--- src/rtl/audio_frame_scheduler.sv ---
// rtl/audio_frame_scheduler.sv - stereo pair FIFO between SPI sample input and I2S frame requests
//
// Purpose:
//   Collects alternating left/right words from the SPI deserializer into
//   stereo pairs, buffers them in a small FIFO and serves one pair to the
//   I2S transmitter per frame request. Streaming starts or resumes only
//   after PREFILL pairs are buffered. Requests that find no data produce zeros.
//
// Parameters:
//   DEPTH    FIFO depth in stereo pairs (power of two, >= 2)
//   PREFILL  pairs held before streaming starts or resumes (1..DEPTH)
//
// Ports:
//   input_clk     sole clock, rising edge
//   reset         asynchronous active-low reset
//   spi_cs        active-low stream enable from the SPI host
//   rx_word       sample word from the SPI deserializer
//   rx_valid      one-cycle strobe qualifying rx_word
//   frame_req     one-cycle strobe at the start of each I2S stereo frame
//   left_sample   left-channel word for the I2S transmitter
//   right_sample  right-channel word for the I2S transmitter
//   sample_load   one-cycle strobe; samples updated this cycle
//   fifo_level    stereo pairs currently buffered
//   underrun      sticky; a frame was served with no data
//   overrun       sticky; a pair was dropped because the FIFO was full
//   RED_LED       underrun or overrun seen
//   GREEN_LED     streaming
//   BLUE_LED      prefilling or recovering from underrun

module audio_frame_scheduler #(
  parameter int DEPTH   = 4,
  parameter int PREFILL = 2
) (
  input  logic                     input_clk,
  input  logic                     reset,
  input  logic                     spi_cs,
  input  logic [31:0]              rx_word,
  input  logic                     rx_valid,
  input  logic                     frame_req,
  output logic [31:0]              left_sample,
  output logic [31:0]              right_sample,
  output logic                     sample_load,
  output logic [$clog2(DEPTH):0]   fifo_level,
  output logic                     underrun,
  output logic                     overrun,
  output logic                     RED_LED,
  output logic                     GREEN_LED,
  output logic                     BLUE_LED
);

  localparam int PTR_W = $clog2(DEPTH);
  localparam int LVL_W = PTR_W + 1;

  typedef enum logic [1:0] {
    S_IDLE     = 2'd0,
    S_PREFILL  = 2'd1,
    S_STREAM   = 2'd2,
    S_UNDERRUN = 2'd3
  } state_t;

  state_t             state;
  state_t             state_nxt;
  logic [LVL_W-1:0]   level;
  logic [PTR_W-1:0]   wr_ptr;
  logic [PTR_W-1:0]   rd_ptr;
  logic               parity;    // 0: next word is left, 1: next word is right
  logic [31:0]        stage;
  logic [63:0]        mem [DEPTH];

  logic rx_take;
  logic push_req;
  logic full;
  logic pop;
  logic push_ok;
  logic drop;
  logic starve;
  logic refilled;

  // Words are only taken while the stream is enabled and the FIFO is not
  // being flushed in IDLE.
  assign rx_take  = rx_valid && !spi_cs && (state != S_IDLE);
  assign push_req = rx_take && parity;
  assign full     = (level == LVL_W'(DEPTH));
  // Pop is gated on the registered level, so a same-cycle push into an
  // empty FIFO is never forwarded straight to the output.
  assign pop      = frame_req && (state == S_STREAM) && (level != '0);
  // A full FIFO still accepts a pair if a pop frees a slot the same cycle.
  assign push_ok  = push_req && (!full || pop);
  assign drop     = push_req && full && !pop;
  assign starve   = frame_req && (state == S_STREAM) && (level == '0);
  assign refilled = (level >= LVL_W'(PREFILL));

  // State register
  always_ff @(posedge input_clk or negedge reset) begin
    if (!reset) begin
      state <= S_IDLE;
    end else begin
      state <= state_nxt;
    end
  end

  // Next-state logic; deasserting spi_cs always returns to IDLE
  always_comb begin
    state_nxt = state;
    case (state)
      S_IDLE:     if (!spi_cs) state_nxt = S_PREFILL;
      S_PREFILL:  if (spi_cs) state_nxt = S_IDLE;
                  else if (refilled) state_nxt = S_STREAM;
      S_STREAM:   if (spi_cs) state_nxt = S_IDLE;
                  else if (starve) state_nxt = S_UNDERRUN;
      S_UNDERRUN: if (spi_cs) state_nxt = S_IDLE;
                  else if (refilled) state_nxt = S_STREAM;
      default:    state_nxt = S_IDLE;
    endcase
  end

  // Status outputs
  always_comb begin
    GREEN_LED = (state == S_STREAM);
    BLUE_LED  = (state == S_PREFILL) || (state == S_UNDERRUN);
    RED_LED   = underrun || overrun;
  end

  assign fifo_level = level;

  // FIFO pointers, level, staging register and word parity
  always_ff @(posedge input_clk or negedge reset) begin
    if (!reset) begin
      wr_ptr <= '0;
      rd_ptr <= '0;
      level  <= '0;
      parity <= 1'b0;
      stage  <= '0;
    end else if (state == S_IDLE) begin
      wr_ptr <= '0;
      rd_ptr <= '0;
      level  <= '0;
      parity <= 1'b0;
      stage  <= '0;
    end else begin
      if (rx_take) begin
        if (!parity) stage <= rx_word;
        // Parity toggles even when the pair is dropped, keeping L/R aligned.
        parity <= !parity;
      end
      if (push_ok) wr_ptr <= wr_ptr + PTR_W'(1);
      if (pop)     rd_ptr <= rd_ptr + PTR_W'(1);
      if (push_ok && !pop)      level <= level + LVL_W'(1);
      else if (pop && !push_ok) level <= level - LVL_W'(1);
    end
  end

  // Pair storage; contents are don't-care until written, so no reset.
  always_ff @(posedge input_clk) begin
    if (push_ok) mem[wr_ptr] <= {stage, rx_word};
  end

  // Sticky error flags, cleared when a new stream begins
  always_ff @(posedge input_clk or negedge reset) begin
    if (!reset) begin
      underrun <= 1'b0;
      overrun  <= 1'b0;
    end else if (state == S_IDLE) begin
      if (!spi_cs) begin
        underrun <= 1'b0;
        overrun  <= 1'b0;
      end
    end else begin
      if (starve) underrun <= 1'b1;
      if (drop)   overrun  <= 1'b1;
    end
  end

  // Every request is answered exactly one cycle later, in any state.
  always_ff @(posedge input_clk or negedge reset) begin
    if (!reset) begin
      sample_load  <= 1'b0;
      left_sample  <= '0;
      right_sample <= '0;
    end else begin
      sample_load <= frame_req;
      if (frame_req) begin
        if (pop) {left_sample, right_sample} <= mem[rd_ptr];
        else     {left_sample, right_sample} <= '0;
      end
    end
  end

endmodule

--- config.mk ---
export PLATFORM = asap7
export DESIGN_NAME = audio_frame_scheduler
export DESIGN_NICKNAME = d
export VERILOG_FILES = /design/src/rtl/audio_frame_scheduler.sv
export SDC_FILE = /design/constraint.sdc
export NUM_CORES = 1
export LEC_CHECK = 0
export BUFFER_PORTS_ARGS = -buffer_cell BUFx2_ASAP7_75t_R
export CAP_MARGIN = 5
export CELL_PAD_IN_SITES_DETAIL_PLACEMENT = 1
export CELL_PAD_IN_SITES_GLOBAL_PLACEMENT = 1
export CORE_UTILIZATION = 28
export CORNER = BC
export DETAILED_ROUTE_END_ITERATION = 6
export PLACE_DENSITY = 0.59
export SYNTH_ARGS = -nofsm -noshare
export SYNTH_HDL_FRONTEND = slang
export SYNTH_SLANG_ARGS = --single-unit
--- constraint.sdc ---
# times in ps, capacitances in fF
create_clock -name input_clk -period 275 [get_ports input_clk]
set_input_delay 13.75 -clock input_clk [delete_from_list [all_inputs] [get_ports input_clk]]
set_output_delay 13.75 -clock input_clk [all_outputs]
set_load 2 [all_outputs]
==> results.json, run 1 <==
{
  "fillCellCount": 4605,
  "rsz0062_at_grt": "no",
  "m4_wirelength_um": 258,
  "cts_tree": "built",
  "reg2reg_from": "state[1]",
  "die_w_um": 30.9,
  "whs_ps": 3.08,
  "drv_slew": 0,
  "vdd_ir_drop_max_mv": 6.13,
  "numCtsBuffers": 21,
  "power_leakage_nw": 165,
  "finClkSkew_ps": 7.37,
  "maxCapViolations": 0,
  "cp-end-kind": "flip-flop",
  "period_share_pct": 97.2,
  "grt_max_degree": 62,
  "ys_types": 31,
  "final_common_cell": "BUFx2",
  "cpPeakStageDelay_ps": 58,
  "vias": 15700,
  "design_area_um2": 273,
  "worstSetupStartpointType": "flip-flop",
  "finalHoldViolCount": 0,
  "placed_area_um2": 251,
  "m3_length_mm": 2.57,
  "gp_congestion": 0.524,
  "dp_hpwl_mm": 3.53,
  "syn-mean-instance-area_um2": 0.137,
  "worstPathArrival_ps": 325,
  "grt_usage_pct": 6.79,
  "rows": 106,
  "p_per_area_mw_per_mm2": 19900,
  "synthCells": 1717,
  "wl_per_cell_um": 2.32,
  "synth_top_area_share_pct": 31.9,
  "initialDrtViolationCount": 334,
  "gr-total-overflow": 0,
  "fmax_mhz": 3740,
  "totalWireLength_mm": 5.45,
  "antenna_left": 0,
  "outcome": "finished, final reports clean",
  "root_buffer": "BUFx8",
  "die_h_um": 30.9,
  "tns_ps": 0,
  "io-pin-count": 110,
  "ys_seq_area_share_pct": 49.5,
  "netlist_area_um2": 234,
  "hold_class": "in2async",
  "yosysWarningCount": 1,
  "clkTransAtPathRegs_ps": 15,
  "worstPathRequired_ps": 333,
  "die-area_um2": 957,
  "htreeDepth": 1,
  "grt_pass1_wl_mm": 8.37,
  "first_pass_iters": 3,
  "setup_viol": 0,
  "start_util_pct": 28.3,
  "finalCriticalPeriod_ps": 267,
  "fin_cells": 2345,
  "nNetsFinal": 2103,
  "rrSetupSlack_ps": 8,
  "cpMostUsedCell": "OR4x2",
  "path_delay_family": "simple AND/OR/NAND/NOR gates",
  "synthTopCellsByArea": "DFFHQNx1 (32%), DFFASRHQNx1 (18%), OA21x2 (8.5%), NAND2x1 (7.4%), AO21x1 (7.4%)",
  "clock_sink_count": 365,
  "crit_type": "reg2reg",
  "port-buffer-count": 109,
  "clk_latency_ps": 70,
  "layout_common_cells": "BUFx2 (289), DFFHQNx1 (256), INVx1 (240), NAND2x1 (199), AO21x1 (197)",
  "path_cells": "AND2x4 > OR4x2 > OR4x2 > BUFx6f > NAND2x1 > OA21x2",
  "ys_seq_elements": 365,
  "fp.coreArea_um2": 827,
  "crit_buf_inv": 1,
  "grt_pass1_vias": 15100,
  "route.layer.m2.wl_mm": 2.52,
  "area_growth_pct": 16.4,
  "drive_gt1_share_pct": 36.2,
  "crit_start": "state[1]",
  "slowest_stage": "DFFASRHQNx1",
  "tightest_slew_ps": 135,
  "numPlacedInstances": 2126,
  "cts_buffer_depth": 3,
  "drt-vias-per-instance": 6.69,
  "cp_max_fo": 36,
  "dp_slack_ps": 2.52,
  "synth_top_area_cell": "DFFHQNx1",
  "fin_ws_ps": 7.79,
  "antennaDiodeCount": 0,
  "relSlewSlack_pct": 57.8,
  "drc_errors": 0
}
what timing repair did:
action | in CTS | in global routing
pin swaps | 1 | 3
setup buffers | 2 | 3
endpoints found under the setup margin | 1 | 28
endpoints found under the hold margin | 241 | 0
gates resized for setup | 0 | 2
hold buffers | 177 | 0
sequential cells by signal, indices dropped and copies added, names as in the netlist:
register,count
underrun,1
fifo_level,3
parity,1
rd_ptr,2
stage,32
overrun,1
sample_load,1
right_sample,32
state,2
left_sample,32
mem,256
wr_ptr,2
per-stage QoR:
step	power [mW]	util (%)
after floorplan	3.67	-
after global placement	3.87	30.4
after detailed placement	3.89	30.4
after CTS	5.47	33.0
after global routing	5.60	33.0
final	5.42	33.0
worst reg2reg max path, delay by kind of cell (launching register included):
family	cells	stage delay, ps
compound gates	1	18
flops	1	58
buf+inv	1	24
simple gates	4	156
logic make-up after synthesis:
group	Yosys count	synth area share, %
other	1	0.0187
and+or+nand+nor	424	16.1
adders and majority gates	1	0.0871
DFF	365	49.5
xor gates and xnor gates	2	0.137
buffers and inverters	362	8.80
AOI/OAI and AO/OA	562	25.4
power breakdown:
group	total [mW]	internal (mW)	leakage [nW]	switching, mW
clock network	1.53	0.818	8.01	0.712
registers	2.40	2.19	46.8	0.212
logic	1.49	0.860	110	0.631
total	5.42	3.87	165	1.55
final timing paths:
check,to,depth (start not counted)
hold reg to reg,right_sample[15],1
setup reg to reg,mem[3][49],6
hold / removal,stage[0],5
min in group input_clk,mem[1][10],5
max in group asynchronous,left_sample[6],5
setup / recovery,mem[3][49],6
area by class of cell:
cell class              count  area, um2  share of cell area (%)
tie cells                 109       4.77                    1.75
inverters                 241       10.6                    3.87
clock buffers              34       8.14                    2.98
well taps                 266       7.76                    2.84
repair buffers            338       27.1                    9.92
flip-flops and latches    365        116                    42.5
multi-input cells         989       98.5                    36.1
clock inverters             3      0.190                  0.0695
cell usage after synthesis, drive strengths merged:
| library cell | number |
|---|---|
| DFFHQN | 256 |
| AND2 | 104 |
| AO22 | 32 |
| OAI22 | 65 |
| INV | 241 |
| AND5 | 4 |
| TIEHI | 1 |
| NAND2 | 199 |
| XNOR2 | 2 |
| AO32 | 1 |
| OA211 | 65 |
| NOR2 | 100 |
| OR4 | 7 |
| DFFASRHQN | 109 |
| BUF | 121 |
| AND4 | 2 |
| OAI21 | 2 |
| AOI21 | 3 |
| AOI211 | 1 |
| AND3 | 4 |
| AO211 | 1 |
| OA21 | 195 |
| FA | 1 |
| AO21 | 197 |
| NAND3 | 2 |
| OR3 | 2 |
metal layers:
layer / part of all wire [%] / up-vias / GRT usage, %
M7: 0 / - / 0
M6: 0 / 0 / 0
M5: 1.8 / 0 / 1.05
M4: 4.7 / 85 / 1.11
M3: 47 / 420 / 13.6
M2: 46 / 9036 / 17.2
M1: - / 6150 / -
Note: power is estimated with default switching activity, not from simulation.
==> run 2: changes to the inputs <==
CORE_UTILIZATION = 29   (was 28)
PLACE_DENSITY = 0.61   (was 0.59)
RECOVER_POWER = 100   (was not set)
==> run 2 against run 1 <==
  * The run now ends with max-slew violations unresolved
  * Die area shrank 3.2%
  * Non-clock buffer count rose by 4
  * Combinational power hardly changed
  * Clock-buffer cell count down 2
  * Global-route usage increased by 0.22 points
  * Sequential cell count is the same
  * Critical path type unchanged
  * Critical endpoint is now mem[0][59]
  * Largest cell class unchanged
  * Largest power group unchanged
==> results.json, run 2 (synthesized netlist as in run 1, its figures left out) <==
{
  "outcome": "complete, but fails checks",
  "violations": "max-slew violations",
  "finalCriticalPeriod_ps": 267,
  "clock_sink_count": 365,
  "htreeDepth": 1,
  "clkTransAtPathRegs_ps": 15,
  "final_common_cell": "BUFx2",
  "min_from": "rx_word[22]",
  "finalHoldViolCount": 0,
  "worstPathRequired_ps": 335,
  "regMostFlops": "mem",
  "tns_ps": 0,
  "m4_wirelength_um": 271,
  "hold_class": "in2reg",
  "numCtsBuffers": 21,
  "largest_register_ffs": 256,
  "wl_per_cell_um": 2.31,
  "area_growth_pct": 15.7,
  "start_util_pct": 29.4,
  "dp_slack_ps": 13.2,
  "die_w_um": 30.4,
  "first_pass_iters": 4,
  "dp_hpwl_mm": 3.60,
  "grt_usage_pct": 7.00,
  "setup_viol": 0,
  "cp-end-kind": "flip-flop",
  "port-buffer-count": 109,
  "worstSetupStartpointType": "flip-flop",
  "vias": 15700,
  "pwr-share-seq_pct": 44.4,
  "placed_area_um2": 252,
  "grt_pass1_vias": 15500,
  "antennaDiodeCount": 0,
  "whs_path_depth": 5,
  "drc_errors": 0,
  "grt_pass1_wl_mm": 8.40,
  "rows": 104,
  "rsz0062_at_grt": "no",
  "die-area_um2": 926,
  "grt_max_degree": 54,
  "swShare_pct": 28.8,
  "drt-vias-per-instance": 6.69,
  "crit_start": "state[1]",
  "gp_congestion": 0.532,
  "maxCapViolations": 0,
  "layout_common_cells": "BUFx2 (318), DFFHQNx1 (256), INVx1 (239), NAND2x1 (199), AO21x1 (197)",
  "clockPowerShare_pct": 28.1,
  "p_per_area_mw_per_mm2": 20000,
  "fin_cells": 2344,
  "comb_power_share_pct": 27.5,
  "relSlewSlack_pct": -22.5,
  "gr-total-overflow": 0,
  "p_int_mw": 3.85,
  "post-cts-setup-buffer-count": 0,
  "power_leakage_nw": 163,
  "design_area_um2": 271,
  "route.layer.m2.wl_mm": 2.48,
  "antenna_left": 0,
  "vdd_ir_drop_max_mv": 6.47,
  "cts_buffer_depth": 3,
  "io-pin-count": 110,
  "fmax_mhz": 3740,
  "reg2reg_from": "state[1]",
  "numPlacedInstances": 2131,
  "initialDrtViolationCount": 337,
  "period_share_pct": 97.2,
  "root_buffer": "BUFx8",
  "power_switching_mw": 1.56,
  "worstPathArrival_ps": 327,
  "totalWireLength_mm": 5.42,
  "fin_ws_ps": 7.58,
  "nNetsFinal": 2107,
  "m3_length_mm": 2.57,
  "die_h_um": 30.4,
  "drive_gt1_share_pct": 36.1,
  "finClkSkew_ps": 7.37,
  "cp_max_fo": 42,
  "fp.coreArea_um2": 796,
  "cts_tree": "built",
  "clk_latency_ps": 70,
  "drv_slew": 33,
  "tightest_slew_ps": 392,
  "crit_type": "reg2reg",
  "reg2regPathDepth": 6
}
==> run 2: repair_timing <==
| item | 4_1_cts | 5_1_grt |
|---|---|---|
| hold buffers | 176 | 0 |
| setup endpoints to repair | 0 | 2 |
| endpoints found under the hold margin | 277 | 0 |
| resized for setup | 0 | 2 |
==> run 2: final cells by class <==
class | instances | area, um2
Clock inverter | 5 | 0.408
Timing Repair Buffer | 342 | 26.2
Fill cell | 4555 | 525
Multi-Input combinational cell | 989 | 97.6
Tie cell | 109 | 4.77
Inverter | 241 | 10.6
Tap cell | 261 | 7.61
Sequential cell | 365 | 116
Clock buffer | 32 | 7.87
==> run 2: power by group through the flow <==
stage          Combinational (mW)  Clock, mW  Sequential [mW]
2_1_floorplan                1.23          0             2.44
3_3_place_gp                 1.42          0             2.46
3_5_place_dp                 1.43          0             2.46
4_1_cts                      1.51       1.55             2.41
5_1_grt                      1.57       1.60             2.41
6_report                     1.49       1.52             2.40
==> run 2: metrics by stage <==
step	total power, mW	util (%)	hold WS, ps
after floorplan	3.67	-	-3.15
after global placement	3.88	31.6	25.2
after detailed placement	3.90	31.6	25.2
after CTS	5.46	34.3	0.799
after global routing	5.58	34.1	0.884
final	5.41	34.1	4.20
==> run 2: worst paths after layout <==
check	slack (ps)	to
hold / removal	4	stage[22]
min in group asynchronous	14	right_sample[11]
setup reg to reg	8	mem[0][59]
setup / recovery	8	mem[0][59]
hold reg to reg	39	right_sample[26]
max in group asynchronous	182	left_sample[26]
==> run 2: routing by layer <==
layer,vias up,share of wire (%),track usage (%)
M2,8949,46,17.7
M5,0,1.8,1.08
M7,-,0,0
M6,0,0,0
M1,6160,-,-
M4,82,5.0,1.08
M3,488,47,14.2
==> run 2: critical path: stages (launching register included) <==
cell and delay [ps]:
DFFASRHQNx1 59, AND2x4 26, OR4x2 46, OR4x2 39, BUFx6f 23, NAND2x1 20, OA21x2 18
==> run 3: changes to the inputs <==
BUFFER_PORTS_ARGS = not set   (was -buffer_cell BUFx2_ASAP7_75t_R)
DONT_BUFFER_PORTS = 1   (was not set)
PLACE_DENSITY = 0.59   (was 0.61)
==> run 3 against run 2 <==
  * The run ends with max-capacitance violations, max-slew violations unresolved
  * Largest power group unchanged
  * Largest cell class unchanged
  * Clock-buffer cell count shrank 3
  * Utilization shrank 0.41 points
  * Final area shrank 1.2%
  * Combinational power is essentially flat
  * Die area is the same
  * Non-clock buffer count shrank 47
==> results.json, run 3 (synthesized netlist as in run 1, its figures left out) <==
{
  "regMostFlops": "mem",
  "layout_common_cells": "BUFx2 (272), DFFHQNx1 (256), INVx1 (241), NAND2x1 (199), AO21x1 (197)",
  "finClkSkew_ps": 8.91,
  "cp_max_fo": 30,
  "worstSetupStartpointType": "flip-flop",
  "antenna_left": 0,
  "period_share_pct": 97.3,
  "die-area_um2": 926,
  "port-buffer-count": 0,
  "first_pass_iters": 4,
  "worstPathArrival_ps": 326,
  "clock_sink_count": 365,
  "gp_congestion": 0.529,
  "numCtsBuffers": 21,
  "drive_gt1_share_pct": 34.5,
  "p_per_area_mw_per_mm2": 20400,
  "final_common_cell": "BUFx2",
  "hold_class": "in2reg",
  "fillCellCount": 4469,
  "antennaDiodeCount": 0,
  "m3_length_mm": 2.63,
  "grt_usage_pct": 7.12,
  "crit_type": "reg2reg",
  "area_growth_pct": 14.3,
  "violations": "max-capacitance violations, max-slew violations",
  "vdd_ir_drop_max_mv": 7.79,
  "die_h_um": 30.4,
  "worstPathRequired_ps": 333,
  "drt-vias-per-instance": 6.76,
  "fp.coreArea_um2": 796,
  "fin_ws_ps": 7.54,
  "dp_hpwl_mm": 3.53,
  "wl_per_cell_um": 2.39,
  "maxCapViolations": 1,
  "gr-total-overflow": 0,
  "grt_pass1_wl_mm": 8.48,
  "cts_tree": "built",
  "start_util_pct": 29.4,
  "slowest_stage": "DFFASRHQNx1",
  "crit_buf_inv": 1,
  "htreeDepth": 1,
  "io-pin-count": 110,
  "totalWireLength_mm": 5.50,
  "path_cells": "AND2x4 > OR4x1 > OR4x2 > BUFx4f > NAND2x1 > OA21x2",
  "clkTransAtPathRegs_ps": 14,
  "drv_slew": 138,
  "clk_latency_ps": 73,
  "dp_slack_ps": 12.8,
  "finalHoldViolCount": 0,
  "grt_pass1_vias": 15200,
  "postCtsHoldBufs": 245,
  "tightest_slew_ps": 440,
  "initialDrtViolationCount": 226,
  "cpPeakStageDelay_ps": 57,
  "cts_buffer_depth": 3,
  "root_buffer": "BUFx8",
  "vias": 15500,
  "tns_ps": 0,
  "nNetsFinal": 2060,
  "setup_viol": 0,
  "grt_max_degree": 110,
  "relSlewSlack_pct": -37.5,
  "outcome": "complete, but fails checks",
  "largest_register_ffs": 256,
  "power_leakage_nw": 159,
  "cp-end-kind": "flip-flop",
  "path_delay_family": "simple AND/OR/NAND/NOR gates",
  "die_w_um": 30.4,
  "post-cts-setup-buffer-count": 0,
  "rsz0062_at_grt": "no",
  "drc_errors": 0,
  "m4_wirelength_um": 300,
  "rows": 104,
  "route.layer.m2.wl_mm": 2.45,
  "finalCriticalPeriod_ps": 267,
  "fmax_mhz": 3740,
  "rrSetupSlack_ps": 8
}
==> run 3: cell types whose count changed in the layout (fill, tap and decap cells not counted), moves of 2 or more <==
cell    delta
BUFx6f     -5
BUFx3      -3
BUFx2     -46
INVx1      +2
INVx5      +2
BUFx4f     +2
==> run 3: final cells by class <==
cell class	instances	area [um2]	share of cell area [%]
well taps	261	7.61	2.84
inverters	241	10.6	3.94
clock buffers	29	7.80	2.91
repair buffers	295	22.5	8.39
flip-flops and latches	365	116	43.3
clock inverters	9	1.04	0.386
multi-input cells	989	97.6	36.4
tie cells	109	4.77	1.78
==> run 3: worst min-delay path, cell delays in order <==
cell     delay [ps]
BUFx2            10
BUFx2            11
BUFx2            11
BUFx2            12
BUFx2            15
AOI21x1           6
BUFx2            13
==> run 3: final timing paths <==
path	startpoint	end	cells after the start
max	state[0]	mem[1][57]	6
min	spi_cs	state[1]	7
max reg2reg	state[0]	mem[1][57]	6
min reg2reg	left_sample[28]	left_sample[28]	1
max in group asynchronous	reset	left_sample[17]	5
min in group asynchronous	reset	right_sample[3]	5
==> run 3: power breakdown <==
group	total [mW]	switching [mW]	internal, mW
Clock	1.57	0.754	0.816
Sequential	2.40	0.209	2.19
Combinational	1.49	0.637	0.854
==> run 3: metal layers <==
metal | GRT usage (%) | part of all wire [%] | vias to the layer above
M5 | 1.25 | 2.2 | 0
M4 | 1.28 | 5.5 | 87
M6 | 0 | 0 | 0
M1 | - | - | 6066
M3 | 14.5 | 48 | 477
M2 | 17.5 | 45 | 8911
M7 | 0 | 0 | -
==> run 3: through the flow <==
stage | area (um2) | cells | utilization, % | total power [mW] | hold WS, ps
after floorplan | 239 | 1825 | - | 3.67 | -3.15
after global placement | 242 | 2015 | 30.5 | 3.81 | 5.68
after CTS | 269 | 2298 | 33.8 | 5.52 | 0.931
after detailed placement | 242 | 2015 | 30.5 | 3.83 | 4.84
final | 268 | 2298 | 33.6 | 5.46 | 6.96
after global routing | 268 | 2298 | 33.6 | 5.64 | 5.22
